### src/rtl/sr165_reader_if.sv
`default_nettype none
// ============================================================================
//  Module      : sr165_reader_if
//  Description : Bus bundle between the 74LV165 chain controller and the core.
//                slave  = controller side (sr165_reader)
//                master = core / chain side
//  Signals     : i_start, i_cont, i_ser   core/chain -> controller
//                o_shld, o_serclk         controller -> chain pins
//                o_busy, o_valid, o_data  controller -> core
//                o_changed                only with SR165_CHANGE_DETECT_EN
//  Revision    : 1.0  initial release
// ============================================================================
interface sr165_reader_if #(
  parameter int WIDTH = 8
);
  logic             i_start;
  logic             i_cont;
  logic             i_ser;
  logic             o_shld;
  logic             o_serclk;
  logic             o_busy;
  logic             o_valid;
  logic [WIDTH-1:0] o_data;
`ifdef SR165_CHANGE_DETECT_EN
  logic             o_changed;

  modport slave  (input  i_start, i_cont, i_ser,
                  output o_shld, o_serclk, o_busy, o_valid, o_data, o_changed);
  modport master (output i_start, i_cont, i_ser,
                  input  o_shld, o_serclk, o_busy, o_valid, o_data, o_changed);
`else
  modport slave  (input  i_start, i_cont, i_ser,
                  output o_shld, o_serclk, o_busy, o_valid, o_data);
  modport master (output i_start, i_cont, i_ser,
                  input  o_shld, o_serclk, o_busy, o_valid, o_data);
`endif
endinterface
`default_nettype wire

### src/rtl/sr165_reader.sv
`default_nettype none
// ============================================================================
//  Module      : sr165_reader
//  Description : Controller for a daisy-chained 74LV165 PISO chain. Drives
//                SH/LD and the serial clock, deserialises the chain output
//                into a WIDTH-bit word and strobes o_valid for one cycle.
//                Frames run on i_start (single shot) or back-to-back while
//                i_cont is high.
//  Parameters  : WIDTH  chain length in bits (1..32)
//                DIV    clk cycles per serial step (>= 1)
//  Ports       : clk    system clock (rising edge)
//                reset  asynchronous active-high reset
//                bus    sr165_reader_if.slave (see interface header)
//  Options     : SR165_CHANGE_DETECT_EN adds bus.o_changed, pulsed with
//                o_valid when the new word differs from the previous one.
//  Revision    : 1.0  initial release
// ============================================================================
module sr165_reader #(
  parameter int WIDTH = 8,
  parameter int DIV   = 1
) (
  input  logic          clk,
  input  logic          reset,
  sr165_reader_if.slave bus
);

  localparam int SW = $clog2(2 * WIDTH + 2);
  localparam int PW = (DIV > 1) ? $clog2(DIV) : 1;
  localparam logic [PW-1:0] C_PRE_MAX   = PW'(DIV - 1);
  localparam logic [SW-1:0] C_LAST_STEP = SW'(2 * WIDTH + 1);

  typedef enum logic [2:0] {
    S_IDLE     = 3'd0,
    S_LOAD     = 3'd1,
    S_SETUP    = 3'd2,
    S_SHIFT_LO = 3'd3,
    S_SHIFT_HI = 3'd4,
    S_DONE     = 3'd5
  } state_t;

  state_t           r_state;
  logic [PW-1:0]    r_pre;
  logic [SW-1:0]    r_step;
  logic [WIDTH-1:0] r_sr;
  logic             r_shld;
  logic             r_serclk;
  logic             r_busy;
  logic             r_valid;
  logic [WIDTH-1:0] r_data;
`ifdef SR165_CHANGE_DETECT_EN
  logic             r_changed;
`endif

  logic             w_wrap;
  logic             w_timed;
  logic [WIDTH-1:0] w_sr_next;

  assign w_wrap    = (r_pre == C_PRE_MAX);
  // Steps LOAD..SHIFT_HI are paced by the prescaler; IDLE and DONE are not.
  assign w_timed   = (r_state != S_IDLE) && (r_state != S_DONE);
  // Shift left with the new sample in the LSB; written as shift+OR so that
  // WIDTH=1 needs no special case.
  assign w_sr_next = (r_sr << 1) | WIDTH'(bus.i_ser);

  // Outputs are registered from the current state, so each pin waveform
  // trails the state register by one clk. This gives a start-to-valid
  // latency of (2*WIDTH+2)*DIV+1 and a continuous period one cycle longer.
  always_ff @(posedge clk or posedge reset) begin
    if (reset) begin
      r_state  <= S_IDLE;
      r_pre    <= '0;
      r_step   <= '0;
      r_sr     <= '0;
      r_shld   <= 1'b1;
      r_serclk <= 1'b1;
      r_busy   <= 1'b0;
      r_valid  <= 1'b0;
      r_data   <= '0;
`ifdef SR165_CHANGE_DETECT_EN
      r_changed <= 1'b0;
`endif
    end else begin
      r_valid <= 1'b0;
`ifdef SR165_CHANGE_DETECT_EN
      r_changed <= 1'b0;
`endif
      if (w_timed) begin
        r_pre <= w_wrap ? '0 : r_pre + 1'b1;
        if (w_wrap) begin
          r_step <= r_step + 1'b1;
        end
      end

      case (r_state)
        S_IDLE: begin
          r_shld   <= 1'b1;
          r_serclk <= 1'b1;
          r_busy   <= 1'b0;
          if (bus.i_start | bus.i_cont) begin
            r_state <= S_LOAD;
            r_pre   <= '0;
            r_step  <= '0;
          end
        end
        S_LOAD: begin
          r_shld   <= 1'b0;
          r_serclk <= 1'b1;
          r_busy   <= 1'b1;
          if (w_wrap) r_state <= S_SETUP;
        end
        S_SETUP: begin
          // SH/LD back high for a full step before the first clock edge so
          // QH of the last chip has settled.
          r_shld   <= 1'b1;
          r_serclk <= 1'b1;
          r_busy   <= 1'b1;
          if (w_wrap) r_state <= S_SHIFT_LO;
        end
        S_SHIFT_LO: begin
          r_shld   <= 1'b1;
          r_serclk <= 1'b0;
          r_busy   <= 1'b1;
          // Sample at the end of the low phase, just before the rising edge
          // that moves the chain on.
          if (w_wrap) begin
            r_sr    <= w_sr_next;
            r_state <= S_SHIFT_HI;
          end
        end
        S_SHIFT_HI: begin
          r_shld   <= 1'b1;
          r_serclk <= 1'b1;
          r_busy   <= 1'b1;
          if (w_wrap) begin
            r_state <= (r_step == C_LAST_STEP) ? S_DONE : S_SHIFT_LO;
          end
        end
        S_DONE: begin
          r_shld   <= 1'b1;
          r_serclk <= 1'b1;
          r_busy   <= 1'b0;
          r_valid  <= 1'b1;
          r_data   <= r_sr;
`ifdef SR165_CHANGE_DETECT_EN
          r_changed <= (r_sr != r_data);
`endif
          r_pre    <= '0;
          r_step   <= '0;
          r_state  <= S_IDLE;
        end
        default: begin
          r_state <= S_IDLE;
        end
      endcase
    end
  end

  assign bus.o_shld   = r_shld;
  assign bus.o_serclk = r_serclk;
  assign bus.o_busy   = r_busy;
  assign bus.o_valid  = r_valid;
  assign bus.o_data   = r_data;
`ifdef SR165_CHANGE_DETECT_EN
  assign bus.o_changed = r_changed;
`endif

endmodule
`default_nettype wire
### src/flat_wrapper.sv
// flat-port wrapper written by rule: the top's interface ports become plain ports
module sr165_reader_flat 
#(
  parameter int WIDTH = 8,
  parameter int DIV   = 1
)
  (clk, reset, bus_i_start, bus_i_cont, bus_i_ser, bus_o_shld, bus_o_serclk, bus_o_busy, bus_o_valid, bus_o_data);
  sr165_reader_if #(.WIDTH(WIDTH)) bus_i ();
  input  logic clk;
  input  logic reset;
  input wire logic [$bits(bus_i.i_start)-1:0] bus_i_start;
  input wire logic [$bits(bus_i.i_cont)-1:0] bus_i_cont;
  input wire logic [$bits(bus_i.i_ser)-1:0] bus_i_ser;
  output wire logic [$bits(bus_i.o_shld)-1:0] bus_o_shld;
  output wire logic [$bits(bus_i.o_serclk)-1:0] bus_o_serclk;
  output wire logic [$bits(bus_i.o_busy)-1:0] bus_o_busy;
  output wire logic [$bits(bus_i.o_valid)-1:0] bus_o_valid;
  output wire logic [$bits(bus_i.o_data)-1:0] bus_o_data;
  assign bus_i.i_start = bus_i_start;
  assign bus_i.i_cont = bus_i_cont;
  assign bus_i.i_ser = bus_i_ser;
  assign bus_o_shld = bus_i.o_shld;
  assign bus_o_serclk = bus_i.o_serclk;
  assign bus_o_busy = bus_i.o_busy;
  assign bus_o_valid = bus_i.o_valid;
  assign bus_o_data = bus_i.o_data;
  sr165_reader #(.WIDTH(WIDTH), .DIV(DIV)) u_core (.clk(clk), .reset(reset), .bus(bus_i));
endmodule
### config.mk
export PLATFORM = asap7
export DESIGN_NAME = sr165_reader_flat
export DESIGN_NICKNAME = d
export VERILOG_FILES = /design/src/rtl/sr165_reader_if.sv /design/src/rtl/sr165_reader.sv /design/src/flat_wrapper.sv
export SDC_FILE = /design/constraint.sdc
export NUM_CORES = 1
export LEC_CHECK = 0
export BUFFER_PORTS_ARGS = -buffer_cell BUFx2_ASAP7_75t_R
export CAP_MARGIN = 15
export CELL_PAD_IN_SITES_DETAIL_PLACEMENT = 2
export CELL_PAD_IN_SITES_GLOBAL_PLACEMENT = 2
export CORE_MARGIN = 0.5
export CORE_UTILIZATION = 35
export CORNER = WC
export DETAILED_ROUTE_END_ITERATION = 16
export GPL_TIMING_DRIVEN = 0
export MAX_ROUTING_LAYER = M5
export PLACE_DENSITY_LB_ADDON = 0.2
export SLEW_MARGIN = 30
export SYNTH_ARGS = -nofsm -noshare
export SYNTH_HDL_FRONTEND = slang
export SYNTH_SLANG_ARGS = --single-unit
### constraint.sdc
# times in ps, capacitances in fF
create_clock -name clk -period 370 [get_ports clk]
set_clock_uncertainty 20 [all_clocks]
set_input_delay 74 -clock clk [delete_from_list [all_inputs] [get_ports clk]]
set_output_delay 74 -clock clk [all_outputs]
set_load 3 [all_outputs]
### Yosys cells after proc, flatten, opt, wreduce, memory -nomap -nowiden

Index checks and enable logic that the tools add are counted.

* bitwise operators: 3
* muxes and demuxes: 19
* $add $sub $neg: 2
* equal/unequal tests: 12
* reductions and logical operators: 12

Operator list (count)
* $mux 3: 6
* $mux 5: 3
* $pmux 3 s5: 1
* $pmux 5 s2: 1
* $reduce_or 5->1: 2
* $ne 2x2->1 const B: 4
* $or 8x1->8: 1
* $pmux 1 s2: 4
* $eq 3x2->1 const B: 2
* $eq 3x3->1 const B: 2
* $reduce_bool 2->1: 3
* $add 5x1->5 const B: 1
* $eq 5x5->1 const B: 1
* $reduce_and 5->1: 1
* $mux 1: 4
* $reduce_or 4->1: 1
* $eq 3x1->1 const B: 1
* $logic_not 3->1: 1
* $ne 3x3->1 const B: 1
* $reduce_bool 3->1: 1
* $ne 2x1->1 const B: 1
* $reduce_and 2->1: 1
* $reduce_or 2->1: 1
* $add 1x1->1 const B: 1
* other kinds (3): 3

* input bits: 5
* bits in registers: 29
* output and inout port bits: 12
* word-level logic and storage cells: 57

### Longest topological paths before layout

Gate-level depths: netlist of run 1.

* word-level depth: 5
* gate-level depth with buffers: 7
* mapped depth without buffers: 4

### Worst setup path before layout of run 1

No wires, ideal clock.

* kind: register to register
* start: register u_core.r_state[0]
* end: register u_core.r_data[0] (netlist: u_core.bus.o_data[0])
* period minus slack after synthesis: 348.6 ps
* stages on the path, launching flop included: 7
* required time: 315.7 ps
* buffers on the path: 3
* library setup time: 34.3 ps
* setup slack: 21.4 ps
* data arrival time: 294.3 ps
* cell sequence: DFFASRHQNx1 > BUFx12f > INVx3 > AND3x1 > BUFx3 > BUFx6f > OA21x2

* word-level cells in the longest chain between the ends: 1

RTL lines
* start: declaration: line sr165_reader.sv:41 `state_t r_state;`
* start signal: assignment: line sr165_reader.sv:135 `r_state <= (r_step == C_LAST_STEP) ? S_DONE : S_SHIFT_LO;`
* $eq 3x3->1: line sr165_reader.sv:94 `case (r_state)`
* end signal: assignment: line sr165_reader.sv:143 `r_data <= r_sr;`
* end: declaration: line sr165_reader.sv:49 `logic [WIDTH-1:0] r_data;`

No other way between the ends.
A chain may end at the register's enable or synchronous reset.

### Worst setup path after layout of run 1

* start: register u_core.r_state[2]
* end: register u_core.r_step[2]

* word-level cells in the longest chain between the ends: 5
* elaborated cells on any way between the ends: 8
* those cells by class: eq/ne: 2; mux: 3; reduce/logical: 3

RTL lines
* $ne 3x3->1 / $reduce_bool 3->1 (equally long branches): line sr165_reader.sv:60 `assign w_timed = (r_state != S_IDLE) && (r_state != S_DONE);`
* $logic_and 1x1->1: line sr165_reader.sv:60
* $mux 5: line sr165_reader.sv:87 `if (w_timed) begin`
* $mux 5: line sr165_reader.sv:99 `if (bus.i_start | bus.i_cont) begin`
* $pmux 5 s2 *: line sr165_reader.sv:94
* end signal: assignment: line sr165_reader.sv:90 `r_step <= r_step + 1'b1;`
* end: declaration: line sr165_reader.sv:43 `logic [SW-1:0] r_step;`

Mark *: on every way between the ends. The rest lies on a longest branch, timed or not.

==> flow_summary_export.csv, run 1 <==
group,metric,value,unit
clock_tree,clk_pin_slew,42,ps
yosys,yosys.area.top_type_share,52.07,%
layout,final-seq-area,10.99,sq um
pwr,peakVddDrop,2.117,mV
yosys,yosys-top-cells-area,"DFFASRHQNx1 52%, NAND2x1 5.4%, OA21x2 5.3%, AND3x1 5.0%, AOI21x1 5.0%",
yosys,syn_inst,139,
floorplan,start_util,36.16,%
drt,postRouteAntennaNets,0,
timing,fin_crit_sh,99.45,%
timing,slew-limit-headroom,72.40,%
floorplan,dieWidth,8.766,um
floorplan,die_y,8.766,um
clock_tree,clock-root-buffer,"BUFx2",
critical_path,cpPeakStageDelay,111,ps
floorplan,rows,28,
clock_tree,clock-sinks,29,
timing,setup_violations,0,
layout,fin_nets,203,
floorplan,io_pins,17,
critical_path,critPathRequiredTime,394,ps
yosys,ys_seq_area_share,52.07,%
layout,multi_input_area,8.179,sq um
critical_path,setup.worst_path.end_class,"flip-flop",
critical_path,critPathLaunchType,"flip-flop",
flow_run,drv_cap,0,
yosys,ys.flop_type,"DFFASRHQNx1",
yosys,yosysUniqueCellTypes,27,
clock_tree,htreeDepth,2,
outcome,outcome,"finished, final reports clean",
layout,final_util,45.73,%
clock_tree,cts_buffers,5,
timing,rsz0062_at_grt,"true",
drt,dr_total_vias,1373,
grt,grt_max_degree,13,
yosys,syn_avg_cell_area,0.1519,sq um
timing,setup_tns,0,ps
critical_path,criticalPathCategory,"flip-flop to flip-flop",
drt,post_drt_wl_per_cell,1.472,um
timing,maxSlewViolCount,0,
layout,synthToLayoutAreaGrowth,26.45,%
layout,antenna_cells,0,
grt,groute.usage.overall,8.470,%
critical_path,slowest_stage,"DFFASRHQNx1",
yosys,synth_seq_cells,29,
floorplan,core-area,58.38,sq um
critical_path,cp_max_fo,9,
yosys,synth_warnings,1,
yosys,ys_async_sr_fraction,100.0,%
drt,wl,374,um
yosys,netlist_area,21.11,sq um
layout,drive_gt1_share,35.35,%
placed_design,gp_congestion,0.5224,
pwr,p_leak,256.9,nW
critical_path,path_cells,"BUFx6f -> XNOR2x1 -> AO211x2 -> XNOR2x2 -> AND2x2",
timing,max_freq,2718,MHz
timing,hold_viol_final,0,
grt,grt_pass1_vias,1361,
clock_tree,clk_path_buf_depth,2,
timing,fin_crit,368.0,ps
grt,overflow,0,
clock_tree,cts_tree,"done",
drt,drtPass1Iterations,2,
critical_path,crit_arrival,392,ps
worst_hold_path,worstHoldPathType,"primary input to asynchronous set/reset pin",
placed_design,dpl_cell_area,25.44,sq um
drt,drt_iter0_markers,30,
placed_design,dpl.hpwl,266.4,um
clock_tree,insertion_delay,71,ps
floorplan,dieArea,76.84,sq um
drt,drc,0,
layout,fin_area,26.70,sq um
yosys,yosysMostFrequentCell,"DFFASRHQNx1",
yosys,synth_area_leader_cell,"DFFASRHQNx1",
timing,holdWs,9.279,ps
placed_design,io_buffers,16,
drt,viasPerCell,5.406,
grt,grt_pass1_wl,627,um
layout,fillers,380,
timing,tightest_slew,88.31,ps
yosys,synth_common_cells,"29 x DFFASRHQNx1, 19 x INVx1, 13 x NAND2x1",
pwr,pwr_density_cell,13470,nW/um^2
## per-layer routing
metal	up-vias	global-route usage (%)	wire, um
M5	0	2.302	10
M7	-	-	0
M2	779	14.70	152
M4	12	2.418	21
M1	536	-	-
M6	0	-	0
M3	46	12.58	189
## state kept, by name, indices dropped and copies added (netlist names)
signal and cells:
u_core.r_pre 1, u_core.r_state 3, u_core.r_step 5, u_core.bus.o_valid 1, u_core.bus.o_data 8, u_core.bus.o_shld 1
u_core.r_sr 8, u_core.bus.o_serclk 1, u_core.bus.o_busy 1
## kinds of logic (layout without fill, tap and decap cells)
| kind of cell | after synthesis | after routing | share of synthesized area, % |
|---|---|---|---|
| simple gates | 46 | 46 | 19.48 |
| compound gates | 33 | 33 | 17.68 |
| flops | 29 | 29 | 52.07 |
| buf+inv | 28 | 59 | 8.978 |
| xor+xnor | 2 | 2 | 1.588 |
| other cells | 1 | 29 | 0.2072 |
## critical path, delay by kind of cell, from the launching register on
kind,cells,cell delay (ps)
compound gates,1,49
xor+xnor,2,88
simple gates,1,28
flops,1,111
buf+inv,1,44
## worst paths after layout
kind	from	end	slack, ps	cells past startpoint
min in group clk	bus_i_ser	u_core.r_sr[0]	10	2
setup reg to reg	u_core.r_state[2]	u_core.r_step[2]	2	5
hold / removal	reset	u_core.bus.o_data[6]	9	3
setup / recovery	u_core.r_state[2]	u_core.r_step[2]	2	5
max in group asynchronous	reset	u_core.bus.o_serclk	229	4
hold reg to reg	u_core.r_sr[7]	u_core.r_sr[7]	66	1
## area by class of cell
class	instances	share of cell area (%)
Clock buffer	7	2.294
Timing Repair Buffer	24	7.373
Buffer	7	3.932
Multi-Input combinational cell	81	30.64
Tie cell	29	4.751
Sequential cell	29	41.18
Tap cell	56	6.117
Inverter	21	3.714
## repair_timing
item,4_1_cts,5_1_grt
resized for setup,2,3
pin swaps,2,1
endpoints found under the setup margin,8,12
setup buffers,1,4
hold buffers,1,0
endpoints found under the hold margin,5,0
## per-stage QoR
stage | cells | power (mW) | setup WS (ps)
after floorplan | 167 | 0.2773 | 21.39
after detailed placement | 241 | 0.3090 | -3.538
after global routing | 254 | 0.3743 | -3.285
after global placement | 239 | 0.3050 | -0.8104
after CTS | 250 | 0.3569 | -1.210
final | 254 | 0.3596 | 2.041
## cell usage in the layout, fill, tap and decap left out, types with 4 or more instances in the layout
cell	Yosys	layout
AO21x1	6	6
OA21x2	11	11
OR3x1	4	4
TIEHIx1	1	29
BUFx6f	2	7
BUFx2	0	27
NAND2x1	13	13
AND3x1	12	12
DFFASRHQNx1	29	29
AND2x2	9	9
AOI21x1	9	9
INVx1	19	17
## where the power goes
group,internal [mW],total [mW],leakage [nW],switching (mW)
Combinational,0.0899,0.178,175,0.0881
Clock,0.0199,0.0429,8.96,0.0230
Sequential,0.116,0.139,73.3,0.0223
Note: power is estimated with default switching activity, not from simulation.
==> run 2: changes to the inputs <==
MAX_ROUTING_LAYER = default   (was M5)
SKIP_CTS_REPAIR_TIMING = 1   (was default)
==> flow_summary_export.csv, run 2 (synthesis gave the netlist of run 1 again) <==
group,metric,value,unit
pwr,finalPower,0.3574,mW
placed_design,numPlacedInstances,241,
clock_tree,cts_tree,"done",
floorplan,die_y,8.766,um
worst_hold_path,worstHoldPathType,"primary input to asynchronous set/reset pin",
critical_path,critPathLaunchType,"flip-flop",
drt,dr_total_vias,1391,
timing,rsz0062_at_grt,"true",
drt,drc,0,
timing,fin_crit_sh,99.32,%
layout,drive_gt1_share,35.03,%
clock_tree,clk_pin_slew,42,ps
drt,drt_iter0_markers,24,
grt,grt_pass1_wl,620,um
clock_tree,clk_path_buf_depth,2,
layout,fin_nets,202,
floorplan,core-area,58.38,sq um
timing,setup_tns,0,ps
drt,post_drt_wl_per_cell,1.482,um
critical_path,critPathRequiredTime,395,ps
clock_tree,htreeDepth,2,
floorplan,dieWidth,8.766,um
pwr,peakVddDrop,2.126,mV
flow_run,drv_cap,0,
pwr,p_leak,254.2,nW
timing,holdWs,8.722,ps
critical_path,cp_max_fo,9,
timing,tightest_slew,87.96,ps
placed_design,io_buffers,16,
pwr,pwr_density_cell,13450,nW/um^2
timing,slew-limit-headroom,72.51,%
drt,drtPass1Iterations,2,
clock_tree,clock-root-buffer,"BUFx2",
floorplan,start_util,36.16,%
timing,fin_crit,367.5,ps
layout,mostFrequentLayoutCells,"29 x DFFASRHQNx1, 29 x TIEHIx1, 26 x BUFx2, 17 x INVx1, 13 x NAND2x1",
clock_tree,clock-sinks,29,
clock_tree,insertion_delay,72,ps
critical_path,crit_arrival,392,ps
floorplan,rows,28,
layout,antenna_cells,0,
floorplan,dieArea,76.84,sq um
layout,fillers,378,
critical_path,criticalPathCategory,"flip-flop to flip-flop",
outcome,outcome,"finished, final reports clean",
drt,wl,375,um
timing,setup_slack,2.513,ps
timing,hold_viol_final,0,
placed_design,gp_congestion,0.5133,
critical_path,reg2reg_depth,5,
drt,viasPerCell,5.498,
timing,maxSlewViolCount,0,
layout,fin_cells,253,
grt,overflow,0,
placed_design,dpl_cell_area,25.44,sq um
layout,fin_area,26.56,sq um
critical_path,cpPeakStageDelay,111,ps
placed_design,pre_cts_ws,-3.495,ps
floorplan,io_pins,17,
grt,groute.usage.overall,6.441,%
grt,grt_pass1_vias,1359,
drt,postRouteAntennaNets,0,
grt,grt_max_degree,13,
critical_path,setup.worst_path.end_class,"flip-flop",
layout,synthToLayoutAreaGrowth,25.83,%
critical_path,slowest_stage,"DFFASRHQNx1",
timing,max_freq,2721,MHz
timing,setup_violations,0,
layout,final_util,45.50,%
critical_path,path_cells,"BUFx6f -> XNOR2x1 -> AO211x2 -> XNOR2x2 -> AND2x2",
clock_tree,cts_buffers,5,
placed_design,dpl.hpwl,266.4,um
-- run 2: cell count changes in the layout (fill, tap and decap cells not counted) --
cell / delta
BUFx3: +1
BUFx6f: -1
BUFx2: -1
-- run 2: metal layers --
layer / vias to the layer above / wire length [um] / GRT usage, %
M1: 533 / - / -
M2: 797 / 153 / 14.34
M3: 48 / 191 / 12.45
M4: 13 / 20 / 2.526
M5: 0 / 10 / 2.302
M6: 0 / 0 / 0
M7: - / 0 / 0
-- run 2: worst paths after layout --
path | from | endpoint | slack, ps
max in group asynchronous | reset | u_core.bus.o_serclk | 229
setup reg to reg | u_core.r_state[2] | u_core.r_step[2] | 3
setup / recovery | u_core.r_state[2] | u_core.r_step[2] | 3
hold reg to reg | u_core.r_sr[7] | u_core.r_sr[7] | 66
min in group clk | bus_i_ser | u_core.r_sr[0] | 10
hold / removal | reset | u_core.bus.o_data[6] | 9
-- run 2: critical path: cells and delay by family (launching register included) --
kind	cells	cell delay (ps)
flops	1	111
xor+xnor	2	87
compound gates	1	49
buf+inv	1	44
simple gates	1	28
-- run 2: cell type report --
type	count	area, sq um	share of cell area [%]
tie cells	29	1.268	4.775
repair buffers	23	1.837	6.915
multi-input cells	81	8.179	30.79
well taps	56	1.633	6.147
inverters	21	0.9914	3.732
plain buffers	7	1.050	3.952
clock buffers	7	0.6124	2.305
flip-flops and latches	29	10.99	41.38
-- run 2: power breakdown --
| part | switching [mW] | leakage, nW | total [mW] | internal (mW) |
|---|---|---|---|---|
| Sequential | 0.0224 | 73.3 | 0.139 | 0.116 |
| Combinational | 0.0877 | 172 | 0.176 | 0.0877 |
| Clock | 0.0233 | 8.96 | 0.0431 | 0.0199 |
| Total | 0.133 | 254 | 0.357 | 0.224 |
==> run 3: changes to the inputs <==
CORE_ASPECT_RATIO = 1.4   (was default)
RECOVER_POWER = 25   (was default)
==> flow_summary_export.csv, run 3 (synthesis gave the netlist of run 1 again) <==
group,metric,value,unit
floorplan,dieArea,77.05,sq um
critical_path,crit_arrival,397,ps
drt,drtPass1Iterations,2,
drt,post_drt_wl_per_cell,1.455,um
timing,tightest_slew,118.3,ps
grt,use_m4,2.223,%
floorplan,dieWidth,7.563,um
timing,hold_viol_final,0,
clock_tree,htreeDepth,2,
clock_tree,clock-sinks,29,
timing,setup_violations,0,
drt,dr_total_vias,1384,
layout,fin_cells,264,
grt,overflow,0,
clock_tree,clock-root-buffer,"BUFx2",
timing,setup_slack,1.230,ps
clock_tree,insertion_delay,75,ps
critical_path,setup.worst_path.end_class,"flip-flop",
layout,drive_gt1_share,34.85,%
worst_hold_path,worstHoldPathType,"primary input to asynchronous set/reset pin",
timing,slew-limit-headroom,63.02,%
timing,maxSlewViolCount,0,
floorplan,rows,33,
drt,viasPerCell,5.242,
placed_design,pre_cts_ws,-5.778,ps
drt,wl,384,um
grt,top_usage_layer,"M3",
critical_path,critPathLaunchType,"flip-flop",
grt,grt_pass1_wl,654,um
floorplan,core-area,57.74,sq um
drt,postRouteAntennaNets,0,
placed_design,gp_congestion,0.4864,
clock_tree,cts_tree,"done",
grt,grtUsagem3,16.91,%
flow_run,drv_cap,0,
pwr,peakVddDrop,2.312,mV
timing,rsz0062_at_grt,"true",
layout,fin_nets,202,
timing,max_freq,2712,MHz
layout,antenna_cells,0,
layout,synthToLayoutAreaGrowth,28.25,%
placed_design,io_buffers,16,
pwr,finalPower,0.3715,mW
grt,use_m2,11.70,%
floorplan,die_y,10.19,um
grt,grt_pass1_vias,1494,
pwr,p_leak,258.6,nW
placed_design,dpl.hpwl,298.3,um
clock_tree,clk_pin_slew,44,ps
drt,drt_iter0_markers,15,
floorplan,start_util,36.57,%
pwr,pwr_density_cell,13720,nW/um^2
critical_path,critPathRequiredTime,398,ps
grt,groute.usage.overall,6.941,%
outcome,outcome,"finished, final reports clean",
layout,final_util,46.89,%
timing,fin_crit,368.8,ps
timing,fin_crit_sh,99.67,%
critical_path,criticalPathCategory,"flip-flop to flip-flop",
clock_tree,cts_buffers,5,
layout,mostFrequentLayoutCells,"29 x DFFASRHQNx1, 29 x TIEHIx1, 26 x BUFx2, 18 x INVx1, 13 x NAND2x1",
critical_path,cp_max_fo,6,
clock_tree,clk_path_buf_depth,2,
critical_path,reg2reg_depth,5,
drt,drc,0,
grt,grt_max_degree,14,
floorplan,io_pins,17,
placed_design,numPlacedInstances,251,
## run 3: path summary, 6_finish.rpt
kind	to	from	slack, ps
max	u_core.r_step[3]	u_core.r_state[2]	1
min	u_core.r_step[1]	reset	23
max reg2reg	u_core.r_step[3]	u_core.r_state[2]	1
min reg2reg	u_core.r_sr[7]	u_core.r_sr[7]	65
max in group asynchronous	u_core.bus.o_shld	reset	125
min in group clk	u_core.r_pre	bus_i_cont	27
## run 3: critical path, cell delays in order, from the launching register on
cell and delay, ps:
DFFASRHQNx1 113, BUFx6f 42, XNOR2x1 36, AO211x2 61, OA211x2 43, AO21x2 24
## run 3: area by class of cell
cell class / instances / area, sq um
flip-flops and latches: 29 / 10.99
clock buffers: 8 / 0.9185
well taps: 66 / 1.925
repair buffers: 23 / 1.764
inverters: 21 / 0.9769
tie cells: 29 / 1.268
plain buffers: 7 / 1.050
fillers: 392 / 30.66
multi-input cells: 81 / 8.179
## run 3: routing by layer
| metal | vias to the layer above | wire (um) |
|---|---|---|
| M7 | - | 0 |
| M1 | 534 | - |
| M6 | 0 | 0 |
| M5 | 0 | 12 |
| M4 | 16 | 17 |
| M2 | 798 | 121 |
| M3 | 36 | 233 |
## run 3: where the power goes
| group | switching, mW | leakage [nW] | total [mW] | internal [mW] |
|---|---|---|---|---|
| clock network | 0.0249 | 15.6 | 0.0587 | 0.0337 |
| logic | 0.0881 | 170 | 0.174 | 0.0859 |
| registers | 0.0224 | 73.3 | 0.139 | 0.116 |
## run 3: through the flow
step	hold WS (ps)	setup TNS, ps	instance area [sq um]
after floorplan	64.16	0	22.34
after global placement	67.14	-8.483	25.43
after detailed placement	68.41	-39.55	25.73
after CTS	-17.63	-125.8	26.65
after global routing	23.08	-22.82	27.08
final	23.25	0	27.08
